--- src/rtl/fifo_write_arbiter.sv ---
// Round-robin arbiter with burst locking that shares one fifo write port among
// several producers; a winner keeps the port until a last beat or MaxBurst beats.
module fifo_write_arbiter #(
  parameter int NumRequesters = 4,
  parameter int EntrySize     = 8,
  parameter int MaxBurst      = 4
) (
  input  logic                               clk_i,
  input  logic                               rst_ni,
  input  logic [NumRequesters-1:0]           req_valid_i,
  input  logic [NumRequesters-1:0]           req_last_i,
  input  logic [NumRequesters*EntrySize-1:0] req_data_i,
  output logic [NumRequesters-1:0]           req_ready_o,
  output logic [NumRequesters-1:0]           grant_o,
  output logic                               fifo_write_req_o,
  input  logic                               fifo_write_valid_i,
  output logic [EntrySize-1:0]               fifo_data_o
);

  localparam int IdxW = (NumRequesters > 1) ? $clog2(NumRequesters) : 1;
  localparam int CntW = $clog2(MaxBurst + 1);

  typedef enum logic {
    IDLE,
    GRANTED
  } state_t;

  state_t                   state_reg, state_next;
  logic [NumRequesters-1:0] grant_reg, grant_next;
  logic [CntW-1:0]          beat_cnt_reg, beat_cnt_next;
  logic [IdxW-1:0]          rr_ptr_reg, rr_ptr_next;

  logic [EntrySize-1:0]     data_arr [NumRequesters];
  logic [IdxW-1:0]          win_idx;
  logic                     win_found;
  logic                     beat;
  logic                     burst_done;

  generate
    for (genvar gi = 0; gi < NumRequesters; gi++) begin : g_unpack
      assign data_arr[gi] = req_data_i[gi*EntrySize +: EntrySize];
    end
  endgenerate

  // First valid requester strictly after rr_ptr, wrapping around.
  always_comb begin
    win_found = 1'b0;
    win_idx   = '0;
    for (int i = 1; i <= NumRequesters; i++) begin
      if (!win_found && req_valid_i[IdxW'((int'(rr_ptr_reg) + i) % NumRequesters)]) begin
        win_found = 1'b1;
        win_idx   = IdxW'((int'(rr_ptr_reg) + i) % NumRequesters);
      end
    end
  end

  // While GRANTED, rr_ptr_reg holds the granted index, so it doubles as the mux select.
  assign beat       = (state_reg == GRANTED) && req_valid_i[rr_ptr_reg] && fifo_write_valid_i;
  assign burst_done = req_last_i[rr_ptr_reg] || ((beat_cnt_reg + 1'b1) == CntW'(MaxBurst));
  assign grant_o    = grant_reg;

  always_comb begin
    req_ready_o      = '0;
    fifo_write_req_o = 1'b0;
    fifo_data_o      = '0;
    if (state_reg == GRANTED) begin
      fifo_write_req_o = req_valid_i[rr_ptr_reg];
      fifo_data_o      = data_arr[rr_ptr_reg];
      req_ready_o      = grant_reg & {NumRequesters{beat}};
    end
  end

  always_comb begin
    state_next    = state_reg;
    grant_next    = grant_reg;
    beat_cnt_next = beat_cnt_reg;
    rr_ptr_next   = rr_ptr_reg;
    case (state_reg)
      IDLE: begin
        if (win_found) begin
          state_next    = GRANTED;
          grant_next    = NumRequesters'(1) << win_idx;
          rr_ptr_next   = win_idx;
          beat_cnt_next = '0;
        end
      end
      GRANTED: begin
        if (beat) begin
          beat_cnt_next = beat_cnt_reg + 1'b1;
          if (burst_done) begin
            state_next = IDLE;
            grant_next = '0;
          end
        end
      end
      default: begin
        state_next = IDLE;
        grant_next = '0;
      end
    endcase
  end

  always_ff @(posedge clk_i) begin
    if (!rst_ni) begin
      state_reg    <= IDLE;
      grant_reg    <= '0;
      beat_cnt_reg <= '0;
      rr_ptr_reg   <= IdxW'(NumRequesters - 1);
    end else begin
      state_reg    <= state_next;
      grant_reg    <= grant_next;
      beat_cnt_reg <= beat_cnt_next;
      rr_ptr_reg   <= rr_ptr_next;
    end
  end

endmodule

--- config.mk ---
export PLATFORM = ihp-sg13g2
export DESIGN_NAME = fifo_write_arbiter
export DESIGN_NICKNAME = d
export VERILOG_FILES = /design/src/rtl/fifo_write_arbiter.sv
export SDC_FILE = /design/constraint.sdc
export NUM_CORES = 1
export LEC_CHECK = 0
export ABC_AREA = 1
export BUFFER_PORTS_ARGS = -buffer_cell sg13g2_buf_4
export CAP_MARGIN = 10
export CORE_UTILIZATION = 37
export CTS_CLUSTER_DIAMETER = 200
export DETAILED_ROUTE_END_ITERATION = 6
export PLACE_DENSITY = 0.65
export SYNTH_ARGS = -nofsm -noshare
export SYNTH_HDL_FRONTEND = slang
export SYNTH_SLANG_ARGS = --single-unit
--- constraint.sdc ---
create_clock -name clk_i -period 3.32 [get_ports clk_i]
set_clock_uncertainty 0.2 [all_clocks]
set_input_delay 0.83 -clock clk_i [delete_from_list [all_inputs] [get_ports clk_i]]
set_output_delay 0.83 -clock clk_i [all_outputs]
set_load 0.01 [all_outputs]
--- ihp-sg13g2_excerpts/config.mk ---
# Excerpt of ihp-sg13g2/config.mk
# The design's config.mk overrides what is set with ?=.
export DONT_USE_CELLS += \
sg13g2_lgcp_1 \
sg13g2_sighold \
sg13g2_slgcp_1 \
sg13g2_dfrbp_2
export IO_PLACER_V ?= Metal2
export IO_PLACER_H ?= Metal3
export CORE_MARGIN ?= 17.5
export PLACE_DENSITY ?= 0.65
export MIN_ROUTING_LAYER    ?= Metal2
export MAX_ROUTING_LAYER    ?= Metal5
--- ihp-sg13g2_excerpts/tech.lef ---
# Excerpt of ihp-sg13g2/lef/sg13g2_tech.lef
LAYER Metal1
  TYPE ROUTING ;
  DIRECTION HORIZONTAL ;
  PITCH 0.42 ;
  WIDTH 0.16 ;
END Metal1
LAYER Metal2
  TYPE ROUTING ;
  DIRECTION VERTICAL ;
  PITCH 0.48 ;
  WIDTH 0.20 ;
END Metal2
LAYER Metal3
  TYPE ROUTING ;
  DIRECTION HORIZONTAL ;
  PITCH 0.42 ;
  WIDTH 0.20 ;
END Metal3
LAYER Metal4
  TYPE ROUTING ;
  DIRECTION VERTICAL ;
  PITCH 0.48 ;
  WIDTH 0.20 ;
END Metal4
LAYER Metal5
  TYPE ROUTING ;
  DIRECTION HORIZONTAL ;
  PITCH 0.42 ;
  WIDTH 0.20 ;
END Metal5
# Excerpt of ihp-sg13g2/lef/sg13g2_stdcell.lef
SITE CoreSite
  CLASS CORE ;
  SIZE 0.48 BY 3.78 ;
END CoreSite
--- ihp-sg13g2_excerpts/setRC.tcl ---
# Excerpt of ihp-sg13g2/setRC.tcl
# kohm/um and pF/um, for estimates until the routed wires are extracted.
set_layer_rc -layer Metal2 -resistance 2.53519E-03 -capacitance 1.69121E-04
set_layer_rc -layer Metal3 -resistance 1.54329E-03 -capacitance 1.82832E-04
set_layer_rc -layer Metal4 -resistance 6.31424E-04 -capacitance 1.66454E-04
set_layer_rc -layer Metal5 -resistance 6.84051E-04 -capacitance 8.57431E-05
set_wire_rc -signal -resistance 2.07259E-03 -capacitance 1.73072E-04
set_wire_rc -clock -resistance 2.48603E-03 -capacitance 1.44812E-04
--- ihp-sg13g2_excerpts/cells.lib ---
/* Parts of the Liberty data used for synthesis and timing (excerpt, values as in the source). It
   holds, for a selection of cell families, the type with the most instances after synthesis of the
   first run. It also covers part of the worst setup path after layout of the first run. Some of
   that path's arcs have their delay table, with only the index points near the path's slews and
   loads. Other cells, attributes and tables are omitted. */
/* ihp-sg13g2/lib/sg13g2_stdcell_typ_1p20V_25C.lib */
library (sg13g2_stdcell_typ_1p20V_25C) {
  delay_model : table_lookup;
  capacitive_load_unit (1,pf);
  leakage_power_unit : "1pW";
  time_unit : "1ns";
  voltage_unit : "1V";
  nom_temperature : 25;
  nom_voltage : 1.2;
  operating_conditions (sg13g2_stdcell_typ_1p20V_25C) {
    process : 1;
    temperature : 25;
    voltage : 1.2;
  }
  lu_table_template (TIMING_DELAY_7x7ds1) {
    variable_1 : input_net_transition;
    variable_2 : total_output_net_capacitance;
  }
  cell (sg13g2_a21oi_2) {
    area : 14.5152;
    pin (Y) {
      direction : "output";
      function : "!((A1*A2)+B1)";
      timing () {
        related_pin : "A2";
        timing_sense : negative_unate;
        timing_type : combinational;
        cell_fall (TIMING_DELAY_7x7ds1) {
          index_1 ("0.0186, 0.0966");
          index_2 ("0.001, 0.0468, 0.078");
          values ( \
            "0.0407251, 0.137925, 0.202065", \
            "0.0687005, 0.175312, 0.239961" \
          );
        }
      }
    }
    pin (A1) {
      direction : "input";
      capacitance : 0.00581304;
    }
    pin (A2) {
      direction : "input";
      capacitance : 0.00608028;
    }
    pin (B1) {
      direction : "input";
      capacitance : 0.00564011;
    }
  }
  cell (sg13g2_a22oi_1) {
    area : 10.8486;
    cell_leakage_power : 138.865;
    pin (Y) {
      direction : "output";
      function : "!((A1*A2)+(B1*B2))";
    }
    pin (A1) {
      direction : "input";
      capacitance : 0.00310361;
    }
    pin (A2) {
      direction : "input";
      capacitance : 0.00309569;
    }
    pin (B1) {
      direction : "input";
      capacitance : 0.00303787;
    }
    pin (B2) {
      direction : "input";
      capacitance : 0.00301539;
    }
  }
  cell (sg13g2_buf_4) {
    area : 14.5152;
    pin (X) {
      direction : "output";
      function : "A";
      timing () {
        related_pin : "A";
        timing_sense : positive_unate;
        timing_type : combinational;
        cell_rise (TIMING_DELAY_7x7ds1) {
          index_1 ("0.0186, 0.0966");
          index_2 ("0.001, 0.0936");
          values ( \
            "0.0708627, 0.146472", \
            "0.112562, 0.189354" \
          );
        }
      }
    }
    pin (A) {
      direction : "input";
      capacitance : 0.00370215;
    }
  }
  cell (sg13g2_nand2_1) {
    area : 7.2576;
    cell_leakage_power : 81.2456;
    pin (Y) {
      direction : "output";
      function : "!(A*B)";
      timing () {
        related_pin : "B";
        timing_sense : negative_unate;
        timing_type : combinational;
        cell_fall (TIMING_DELAY_7x7ds1) {
          index_1 ("0.0186, 0.0966, 0.174");
          index_2 ("0.001, 0.0234, 0.039");
          values ( \
            "0.0350609, 0.128175, 0.191859", \
            "0.0596944, 0.16506, 0.229528", \
            "0.0739712, 0.196359, 0.264002" \
          );
        }
      }
    }
    pin (A) {
      direction : "input";
      capacitance : 0.00288593;
    }
    pin (B) {
      direction : "input";
      capacitance : 0.00297812;
    }
  }
  cell (sg13g2_nand2_2) {
    area : 10.8864;
    pin (Y) {
      direction : "output";
      function : "!(A*B)";
      timing () {
        related_pin : "A";
        timing_sense : negative_unate;
        timing_type : combinational;
        cell_fall (TIMING_DELAY_7x7ds1) {
          index_1 ("0.0186, 0.0966");
          index_2 ("0.001, 0.0468, 0.078");
          values ( \
            "0.027759, 0.128487, 0.194985", \
            "0.0486642, 0.169885, 0.237191" \
          );
        }
      }
    }
    pin (A) {
      direction : "input";
      capacitance : 0.00559162;
    }
    pin (B) {
      direction : "input";
      capacitance : 0.00571313;
    }
  }
  cell (sg13g2_nor2_2) {
    area : 10.8864;
    cell_leakage_power : 165.861;
    pin (Y) {
      direction : "output";
      function : "!(A+B)";
      timing () {
        related_pin : "B";
        timing_sense : negative_unate;
        timing_type : combinational;
        cell_rise (TIMING_DELAY_7x7ds1) {
          index_1 ("0.0186, 0.0966, 0.174");
          index_2 ("0.001, 0.0234, 0.039");
          values ( \
            "0.0310609, 0.0993172, 0.144975", \
            "0.0515849, 0.133242, 0.179925", \
            "0.062146, 0.161613, 0.212425" \
          );
        }
      }
    }
    pin (A) {
      direction : "input";
      capacitance : 0.00580332;
    }
    pin (B) {
      direction : "input";
      capacitance : 0.00560432;
    }
  }
  cell (sg13g2_nor2b_1) {
    area : 9.072;
    pin (Y) {
      direction : "output";
      function : "!(A+!B_N)";
      timing () {
        related_pin : "A";
        timing_sense : negative_unate;
        timing_type : combinational;
        cell_rise (TIMING_DELAY_7x7ds1) {
          index_1 ("0.0966, 0.174");
          index_2 ("0.001, 0.0234");
          values ( \
            "0.0582541, 0.20336", \
            "0.0706163, 0.236802" \
          );
        }
      }
    }
    pin (A) {
      direction : "input";
      capacitance : 0.00292348;
    }
    pin (B_N) {
      direction : "input";
      capacitance : 0.00226593;
    }
  }
}
* Word level (Yosys, flattened, before mapping)
Cells that the tools add are included.
** Cells by class
- $add $sub $neg :: 5
- Magnitude comparators :: 6
- Equal/unequal tests :: 4
- Shift operators :: 1
- Multiplexer cells :: 41
- Bitwise logic cells :: 3
- Reductions and logical operators :: 12
** Operators by type and width (number)
- $mux W8 :: 3
- $mux W1 :: 18
- $bmux W8 S2 :: 1
- $lt A2 B4 Y1 const B :: 4
- $mux W4 :: 4
- $bmux W1 S2 :: 6
- $mux W2 :: 4
- $pmux W4 S2 :: 1
- $mux W3 :: 2
- $pmux W3 S2 :: 1
- $logic_and A1 B1 Y1 :: 5
- $add A2 B1 Y2 const B :: 2
- $add A2 B2 Y2 const B :: 2
- $and A4 B4 Y4 :: 1
- $ne A2 B1 Y1 const B :: 2
- $reduce_and A2 Y1 :: 2
- $shl A1 B2 Y4 const A :: 1
- $add A3 B1 Y3 const B :: 1
- $eq A3 B3 Y1 const B :: 1
- $ge A3 B3 Y1 const B :: 1
- $logic_not A1 Y1 :: 3
- $lt A2 B3 Y1 const B :: 1
- $not A2 Y3 :: 1
- $reduce_and A3 Y1 :: 1
- 4 further kinds :: 4
** Storage, ports and cells
- Flip-flop bits (word level) :: 10
- Bits of input ports :: 43
- Output and inout port bits :: 17
- Word-level logic and storage cells :: 76

* Logic depth before layout (Yosys ltp)
Gate-level depths: netlist of the first run.
- Depth after elaboration :: 17
- Mapped depth :: 14
- Mapped depth without buffers :: 13

* Least setup slack after synthesis of the first run
OpenSTA, ideal clock, no wires.
- Kind :: in2out
- From :: input req_valid_i[1]
- To :: output req_ready_o[0]
- Arrival time :: 1.350 ns
- Setup slack :: 0.940 ns
- Stages :: 6
- Buffers on the path :: 0
- Cell sequence :: nand2_1 nand2_2 a21oi_2 nor2_2 nand2_2 nor2b_1
** Between the ends
- Longest elaborated chain between the ends :: 6
** RTL lines
- start, declared :: line 10 : input logic [NumRequesters-1:0] req_valid_i,
- $bmux W1 S2 :: line 58 : assign beat = (state_reg == GRANTED) && req_valid_i[rr_ptr_reg] && fifo_write_valid_i;
- $mux W1 (not written as such) :: line 58
- $logic_and A1 B1 Y1 (2 in a row) :: line 58
- $and A4 B4 Y4 :: line 69 : req_ready_o = grant_reg & {NumRequesters{beat}};
- $mux W4 :: line 66 : if (state_reg == GRANTED) begin
- end, declared :: line 13 : output logic [NumRequesters-1:0] req_ready_o,
Every way passes these cells. The select of a mux whose other input is x is not followed.

* Final worst setup path of the first run
Same ends and word-level chain as after synthesis.

* Use of the excerpt's cells after synthesis of the first run
** Cells by type
- nand2_1 :: number 19, area of all instances 137.9 um^2
- a22oi_1 :: number 18, area of all instances 195.3 um^2
- nand2_2 :: number 17, area of all instances 185.1 um^2
- nor2_2 :: number 12, area of all instances 130.6 um^2
- nor2b_1 :: number 4, area of all instances 36.3 um^2
- a21oi_2 :: number 1, area of all instances 14.5 um^2
- buf_4 :: number 1, area of all instances 14.5 um^2
- types not in the excerpt (17) :: number 71, area of all instances 1132.2 um^2
- total :: number 143, area of all instances 1846.4 um^2

* Slew, load and delay along the final worst setup path of the first run
Loads are pin plus wire capacitance. Wire resistance can move a delay away from a plain table lookup.
** Launch
- Kind :: in2out
- Arrival at the input port :: 0.8300 ns
** Arcs
- buf_4 :: arc A to X, transitions rise to rise, input wire delay 0.0000 ns, input transition 0.0001 ns, load 0.0102 pF, cell delay 0.0685 ns, arrival at the output 0.8985 ns
- nand2_1 :: arc B to Y, transitions rise to fall, input wire delay 0.0001 ns, input transition 0.0268 ns, load 0.0100 pF, cell delay 0.0753 ns, arrival at the output 0.9739 ns
- nand2_2 :: arc B to Y, transitions fall to rise, input wire delay 0.0001 ns, input transition 0.0928 ns, load 0.0163 pF, cell delay 0.0756 ns, arrival at the output 1.0496 ns
- a21oi_2 :: arc A2 to Y, transitions rise to fall, input wire delay 0.0002 ns, input transition 0.0569 ns, load 0.0171 pF, cell delay 0.0902 ns, arrival at the output 1.1400 ns
- nor2_2 :: arc B to Y, transitions fall to rise, input wire delay 0.0002 ns, input transition 0.0759 ns, load 0.0118 pF, cell delay 0.0838 ns, arrival at the output 1.2240 ns
- nand2_2 :: arc A to Y, transitions rise to fall, input wire delay 0.0002 ns, input transition 0.0723 ns, load 0.0398 pF, cell delay 0.1389 ns, arrival at the output 1.3630 ns
- nor2b_1 :: arc A to Y, transitions fall to rise, input wire delay 0.0008 ns, input transition 0.1337 ns, load 0.0048 pF, cell delay 0.0907 ns, arrival at the output 1.4544 ns
- buf_4 :: arc A to X, transitions rise to rise, input wire delay 0.0000 ns, input transition 0.0760 ns, load 0.0140 pF, cell delay 0.1123 ns, arrival at the output 1.5668 ns
** At the end point
- Arrival time :: 1.5670 ns
- Data required time :: 2.2900 ns
- Setup slack :: 0.7230 ns

==> results of run 1 <==
## power breakdown
part           internal (W)  total (W)  switching (W)
registers          0.000200   0.000222      0.0000225
clock network     0.0000331  0.0000575      0.0000243
logic              0.000176   0.000401       0.000224
total              0.000409   0.000680       0.000271
## metrics by stage
step           cell area (um2)   power, W  utilization (%)  setup WS (ns)
2_1_floorplan             1912  0.0005305                -         0.9397
3_3_place_gp              2660  0.0006169            55.78         0.7530
3_5_place_dp              2660  0.0006250            55.78         0.7177
4_1_cts                   2703  0.0006832            56.70         0.7114
5_1_grt                   2703  0.0007370            56.70         0.6220
6_report                  2703  0.0006802            56.70         0.7230
## synth_stat cells (2+ instances only)
library cell,count
nand2_1,19
a22oi_1,18
a21oi_1,17
nand2_2,17
nor2_2,12
dfrbpq_1,10
inv_1,8
nor2_1,7
nand3_1,6
nor2b_1,4
nor2b_2,4
o21ai_1,4
nor3_1,3
buf_16,2
buf_8,2
inv_2,2
## cell type report
class                   instances  area (um2)  area share (%)
repair buffers                 65       899.9           33.29
flip-flops and latches         10       489.9           18.12
inverters                      12       87.09           3.221
multi-input cells             115        1110           41.07
tie cells                      10       72.58           2.685
clock buffers                   3       43.55           1.611
## logic make-up (layout without fill, tap and decap cells)
family	Yosys count	after routing	synth area share, %
simple gates	75	75	38.42
compound gates	40	40	21.68
other cells	1	10	0.3931
flops	10	10	26.53
buf+inv	17	80	12.97
## path summary, 6_finish.rpt
check,startpoint,endpoint,slack (ns)
max,req_valid_i[1],req_ready_o[0],0.72
min reg2reg,beat_cnt_reg[2],beat_cnt_reg[2],0.12
max reg2reg,rr_ptr_reg[0],grant_o[0],1.67
min,beat_cnt_reg[2],beat_cnt_reg[2],0.12
## per-layer routing
metal	vias up	global-route usage (%)	routed length, um
Metal5	-	0	0
Metal4	0	0.6197	152
Metal3	20	8.576	1660
Metal2	502	19.26	3281
Metal1	629	-	-
## critical path: stages
cell and delay, ns:
buf_4 0.07, nand2_1 0.08, nand2_2 0.08, a21oi_2 0.09, nor2_2 0.08, nand2_2 0.14, nor2b_1 0.09, buf_4 0.11
==> qor.csv, run 1 <==
metric,value,unit
fp.dieH,105.7,um
die_area,11160,um2
maxCapViolations,0,
period_minus_slack,2.597,ns
synth_cell_types,24,
vdd_ir_drop_max,2.974,mV
grt_pass1_wl,8.179,mm
rows,18,
ys_seq_elements,10,
routedWlPerCell,23.69,um
cts_buffer_depth,2,
clkTransAtPathRegs,0.04,ns
cts.sinks,10,
arrival,1.57,ns
yosysWarningCount,1,
drv_fanout,0,
via_per_inst,5.353,
area_growth,46.37,%
power.leakage,147.6,nW
hp-class,flop to flop,
place_congestion,0.4924,
h-tree-depth,1,
reg2reg_depth,14,
finalSetupViolCount,0,
drive_gt1_share,46.98,%
fin_hold_ws,0.1225,ns
largest_reg_flops,4,
crit_type,input pin to output pin,
grt_max_degree,9,
yosys.area.top_type,dfrbpq_1,
fill_cells,287,
cts_hold_buffers,0,
cts_tree,built,
seq_area_frac_synth,26.53,%
power_density,251.6,nW/um2
root_buffer,buf_4,
cts_buffers,3,
fin_cells,215,
drtIter0Drc,64,
synth_top_area_share,26.53,%
fin_crit_sh,78.22,%
ios,60,
grt.overflow.total,0,
fin_nets,260,
cts_resized,0,
holdPathStages,2,
relSlewSlack,91.86,%
track_usage,6.738,%
start_util,38.74,%
timing.fmax,0.3851,GHz
post-route-drc-count,0,
syn_area,1847,um2
cp_max_fo,8,
synth_top_flop_cell,dfrbpq_1,
cts_setup_buffers,0,
clk_latency,0.17,ns
core,4768,um2
die_w,105.7,um
grt_pass1_vias,1302,
via_count,1151,
dp.final_hpwl,4.486,mm
avgSynthCellArea,12.92,um2
maxSlewViolCount,0,
drtPass1Iterations,4,
crit_required,2.29,ns
tap_cells,0,
layout_commonest_cell,buf_4,
routed_wl,5.094,mm
hold_violations,0,
diodes,0,
cp-start-kind,input pin,
synth_area_leaders,"dfrbpq_1 27%, a22oi_1 11%, nand2_2 10%",
place_inst,212,
layout_common_cells,"62 x buf_4, 19 x nand2_1, 18 x a22oi_1, 17 x nand2_2, 17 x a21oi_1",
io_buffers,59,
cp-end-kind,output pin,
finalSetupTns,0,ns
drtAntennaViolNets,0,
antenna_found_initial,0,
rsz0062_at_grt,no,
worst_slew_pin_slew,0.2040,ns
status,completed,
postSynthCellCount,143,
Note: power is estimated with default switching activity, not from simulation.
==> run 2, diff against run 1 <==
PLACE_DENSITY = 0.68   (was 0.65)
clock period = 2.33 ns   (was 3.32 ns; I/O delays follow)
==> qor.csv, run 2 (synthesis gave the netlist of run 1 again) <==
metric,value,unit
status,completed,
drv_fanout,0,
rows,18,
cts_buffers,3,
fin_nets,260,
fin_crit_sh,89.59,%
fp.dieH,105.7,um
largest_reg_flops,4,
wl_metal2,3.152,mm
clkTransAtPathRegs,0.04,ns
io_buffers,59,
clk_latency,0.16,ns
wl_metal3,1.609,mm
use_metal4,0,%
layout_commonest_cell,buf_4,
antenna_found_initial,0,
drive_gt1_share,46.98,%
hold_violations,0,
cts_buffer_depth,2,
p_switching,0.0003831,W
arrival,1.30,ns
via_per_inst,5.312,
power_density,357.3,nW/um2
fin_hold_ws,0.1189,ns
start_util,38.74,%
period_minus_slack,2.087,ns
fill_cells,295,
cp-start-kind,input pin,
worst_slew_pin_slew,0.2069,ns
cts.sinks,10,
track_usage,6.329,%
via_count,1142,
cts_hold_buffers,0,
crit_type,input pin to output pin,
cts_tree,built,
ios,60,
area_growth,46.37,%
cts_resized,0,
grt_pass1_vias,1174,
finalSetupTns,0,ns
die_w,105.7,um
place_congestion,0.4596,
dp.final_hpwl,4.375,mm
share_comb_of_total_power,59.0,%
power.leakage,146.8,nW
grt_pass1_wl,7.718,mm
multi_input_area,1110,um2
metal2_usage,18.64,%
die_area,11160,um2
layout_common_cells,"62 x buf_4, 19 x nand2_1, 18 x a22oi_1, 17 x nand2_2, 17 x a21oi_1",
power,0.0009659,W
maxSlewViolCount,0,
cp_max_fo,8,
vdd_ir_drop_max,3.480,mV
h-tree-depth,1,
timing.fmax,0.4791,GHz
drtIter0Drc,41,
routedWlPerCell,22.70,um
seq_area,489.9,um2
grt-busiest-layer,Metal2,
finalSetupViolCount,0,
tap_cells,0,
core,4768,um2
crit_required,1.55,ns
p_int,0.0005826,W
grt.metal3_usage,8.079,%
grt_max_degree,9,
routed_wl,4.880,mm
p_seq_share,32.6,%
rsz0062_at_grt,no,
reg2reg_slack,0.68,ns
post-route-drc-count,0,
drtAntennaViolNets,0,
swShare,39.66,%
diodes,0,
root_buffer,buf_4,
grt.overflow.total,0,
drtPass1Iterations,4,
wl_metal4,118,um
maxCapViolations,0,
cts_setup_buffers,0,
hp-class,flop to flop,
p_clk_share,8.4,%
cp-end-kind,output pin,
utilization,56.70,%
relSlewSlack,91.75,%
## run 2: cell counts in the layout (fill, tap and decap cells not counted)
Identical to the previous run, type by type.
## run 2: critical path, stage by stage
cell and delay (ns):
buf_4 0.07, nand2_1 0.08, nand2_2 0.07, a21oi_2 0.09, nor2_2 0.08, nand2_2 0.13, nor2b_1 0.09, buf_4 0.11
## run 2: final cells by class
type	count	share of cell area [%]
flip-flops and latches	10	18.12
repair buffers	65	33.29
multi-input cells	115	41.07
tie cells	10	2.685
clock buffers	3	1.611
inverters	12	3.221
## run 2: path summary, 6_finish.rpt
| check | startpoint | end | cells past startpoint |
|---|---|---|---|
| worst max-delay path | req_valid_i[1] | req_ready_o[3] | 8 |
| worst min-delay path | beat_cnt_reg[2] | beat_cnt_reg[2] | 2 |
| worst max register to register | rr_ptr_reg[0] | grant_o[0] | 14 |
| worst min register to register | beat_cnt_reg[2] | beat_cnt_reg[2] | 2 |
## run 2: metrics by stage
stage	std cells	worst slack [ns]	instance area, um2
final	215	0.2426	2703
after global routing	215	0.1210	2703
after CTS	215	0.2384	2703
after detailed placement	212	0.2436	2660
after global placement	212	0.2617	2660
after floorplan	152	0.4447	1912
## run 2: power by group through the flow
stage | registers (W) | logic, W | clock network [W]
2_1_floorplan | 0.000307 | 0.000449 | 0
3_3_place_gp | 0.000317 | 0.000558 | 0
3_5_place_dp | 0.000317 | 0.000570 | 0
4_1_cts | 0.000315 | 0.000571 | 0.0000843
5_1_grt | 0.000319 | 0.000633 | 0.0000907
6_report | 0.000315 | 0.000570 | 0.0000815
## run 2: routing by layer
metal	share of wire, %	up-vias
Metal5	0	-
Metal1	-	627
Metal2	65	499
Metal4	2.4	0
Metal3	33	16
==> run 3, diff against run 2 <==
ABC_AREA = default   (was 1)
PLACE_DENSITY = 0.7   (was 0.68)
==> qor.csv, run 3 <==
metric,value,unit
worst_slew_pin_slew,0.3867,ns
yosys.area.top_type,dfrbpq_1,
finalSetupTns,0,ns
wl_metal2,1.983,mm
vdd_ir_drop_max,2.387,mV
cts_resized,0,
timing.fmax,0.4623,GHz
cp_max_fo,6,
grt_pass1_vias,1004,
power_density,191.9,nW/um2
yosysMostFrequentCell,and2_1,
period_minus_slack,2.163,ns
core,4257,um2
fin_nets,220,
clk_latency,0.16,ns
power.leakage,128.0,nW
wl_metal4,45,um
place_inst,172,
drive_gt1_share,36.00,%
grt_max_degree,9,
postSynthCellCount,105,
grt.overflow.total,0,
largest_reg_flops,4,
antenna_found_initial,0,
crit_family,simple AND/OR/NAND/NOR gates,
routedWlPerCell,24.87,um
synth_top_flop_cell,dfrbpq_1,
crit_top_cell,buf_4,
fill_cells,227,
cts_tree,built,
post-route-drc-count,0,
cp-end-kind,output pin,
relSlewSlack,84.58,%
yosysWarningCount,1,
hold_violations,0,
fp.dieH,101.7,um
cts.sinks,10,
finalSetupViolCount,0,
cts_hold_buffers,0,
root_buffer,buf_2,
crit_type,input pin to output pin,
status,completed,
hp-class,flop to flop,
cts_buffers,3,
via_per_inst,5.331,
rows,17,
crit_slowest_cell,nand4_1,
crit_path_cell_trace,"buf_4, mux2_1, nand4_1, nand2_1, and2_1, buf_4",
clkTransAtPathRegs,0.06,ns
track_usage,6.017,%
cts_buffer_depth,2,
syn_area,1646,um2
maxSlewViolCount,0,
io_buffers,59,
drtAntennaViolNets,0,
cts_setup_buffers,0,
h-tree-depth,1,
arrival,1.38,ns
fin_cells,175,
diodes,0,
grt_pass1_wl,6.832,mm
area_growth,55.02,%
synth_cell_types,25,
layout_commonest_cell,buf_4,
die_w,101.7,um
fin_crit_sh,92.84,%
synth_area_leaders,"dfrbpq_1 30%, mux4_1 21%, and2_1 8.8%",
tap_cells,0,
start_util,38.66,%
drtIter0Drc,48,
crit_required,1.55,ns
rsz0062_at_grt,no,
wl_metal3,2.323,mm
cp-start-kind,input pin,
ios,60,
synth_common_cells,"16 x and2_1, 11 x nor2_1, 10 x dfrbpq_1, 10 x o21ai_1, 9 x mux4_1",
die_area,10340,um2
maxCapViolations,0,
cp_num_buf_inv,2,
drtPass1Iterations,4,
synth_top_area_share,29.77,%
avgSynthCellArea,15.67,um2
ys_seq_elements,10,
layout_common_cells,"59 x buf_4, 16 x and2_1, 11 x nor2_1",
slowest_delay,0.21,ns
dp.final_hpwl,3.810,mm
place_congestion,0.5981,
seq_area_frac_synth,29.77,%
routed_wl,4.352,mm
drv_fanout,0,
via_count,933,
run 3: cell types whose count changed in the layout (fill, tap and decap cells not counted), moves of 6 or more:
cell	previous run	this run
nor2_2	12	0
nand2_2	17	0
mux4_1	0	9
a22oi_1	18	0
a21oi_1	17	3
nand2_1	19	8
and2_1	0	16
o21ai_1	4	10
run 3: per-stage QoR:
stage | utilization (%) | setup slack [ns] | power, W | area, um2 | hold WS, ns
3_5_place_dp | 59.29 | 0.1521 | 0.0004349 | 2524 | 0.1023
3_3_place_gp | 59.29 | 0.1917 | 0.0004315 | 2524 | 0.1017
5_1_grt | 59.93 | 0.04525 | 0.0005133 | 2551 | 0.1439
2_1_floorplan | - | 0.4350 | 0.0003564 | 1711 | 0.09847
6_report | 59.93 | 0.1668 | 0.0004895 | 2551 | 0.1145
4_1_cts | 59.93 | 0.1513 | 0.0004942 | 2551 | 0.1169
run 3: worst register-to-register path, stage delays in order (launching register included):
cell and delay (ns):
dfrbpq_1 0.26, mux2_1 0.18, nand4_1 0.14, buf_1 0.12
nand3_1 0.05, and2_2 0.14, mux2_1 0.16
run 3: metal layers:
metal / track usage (%) / vias up / part of all wire, %
Metal3: 10.53 / 9 / 53
Metal4: 0 / 0 / 1.0
Metal2: 13.95 / 407 / 46
Metal5: 0 / - / 0
Metal1: - / 517 / -
run 3: area by class of cell:
class	instances	area (um2)	share of cell area (%)
Tie cell	10	72.58	2.845
Sequential cell	10	489.9	19.20
Clock buffer	3	27.22	1.067
Multi-Input combinational cell	83	1040	40.75
Timing Repair Buffer	65	899.9	35.28
Inverter	4	21.77	0.8535
run 3: final timing paths:
check                               startpoint              to  slack [ns]  depth (start not counted)
worst max-delay path            req_valid_i[3]  req_ready_o[2]        0.17                          6
worst min register to register      grant_o[1]      grant_o[1]        0.11                          2
worst max register to register   rr_ptr_reg[0]      grant_o[0]        0.97                          6
worst min-delay path                grant_o[1]      grant_o[1]        0.11                          2
run 3: cell families (layout without fill, tap and decap cells):
kind of cell / Yosys count / in the layout / synth area share, %
other cells: 1 / 10 / 0.4410
simple gates: 55 / 55 / 29.11
compound gates: 14 / 14 / 7.938
xor+xnor: 1 / 1 / 0.8820
mux: 13 / 13 / 25.25
buf+inv: 11 / 72 / 6.615
flops: 10 / 10 / 29.77
run 3: where the power goes:
part | switching (W) | total [W] | internal [W]
sequential | 0.00000805 | 0.000250 | 0.000242
clock | 0.0000347 | 0.0000604 | 0.0000256
combinational | 0.0000656 | 0.000179 | 0.000114
total | 0.000108 | 0.000490 | 0.000381
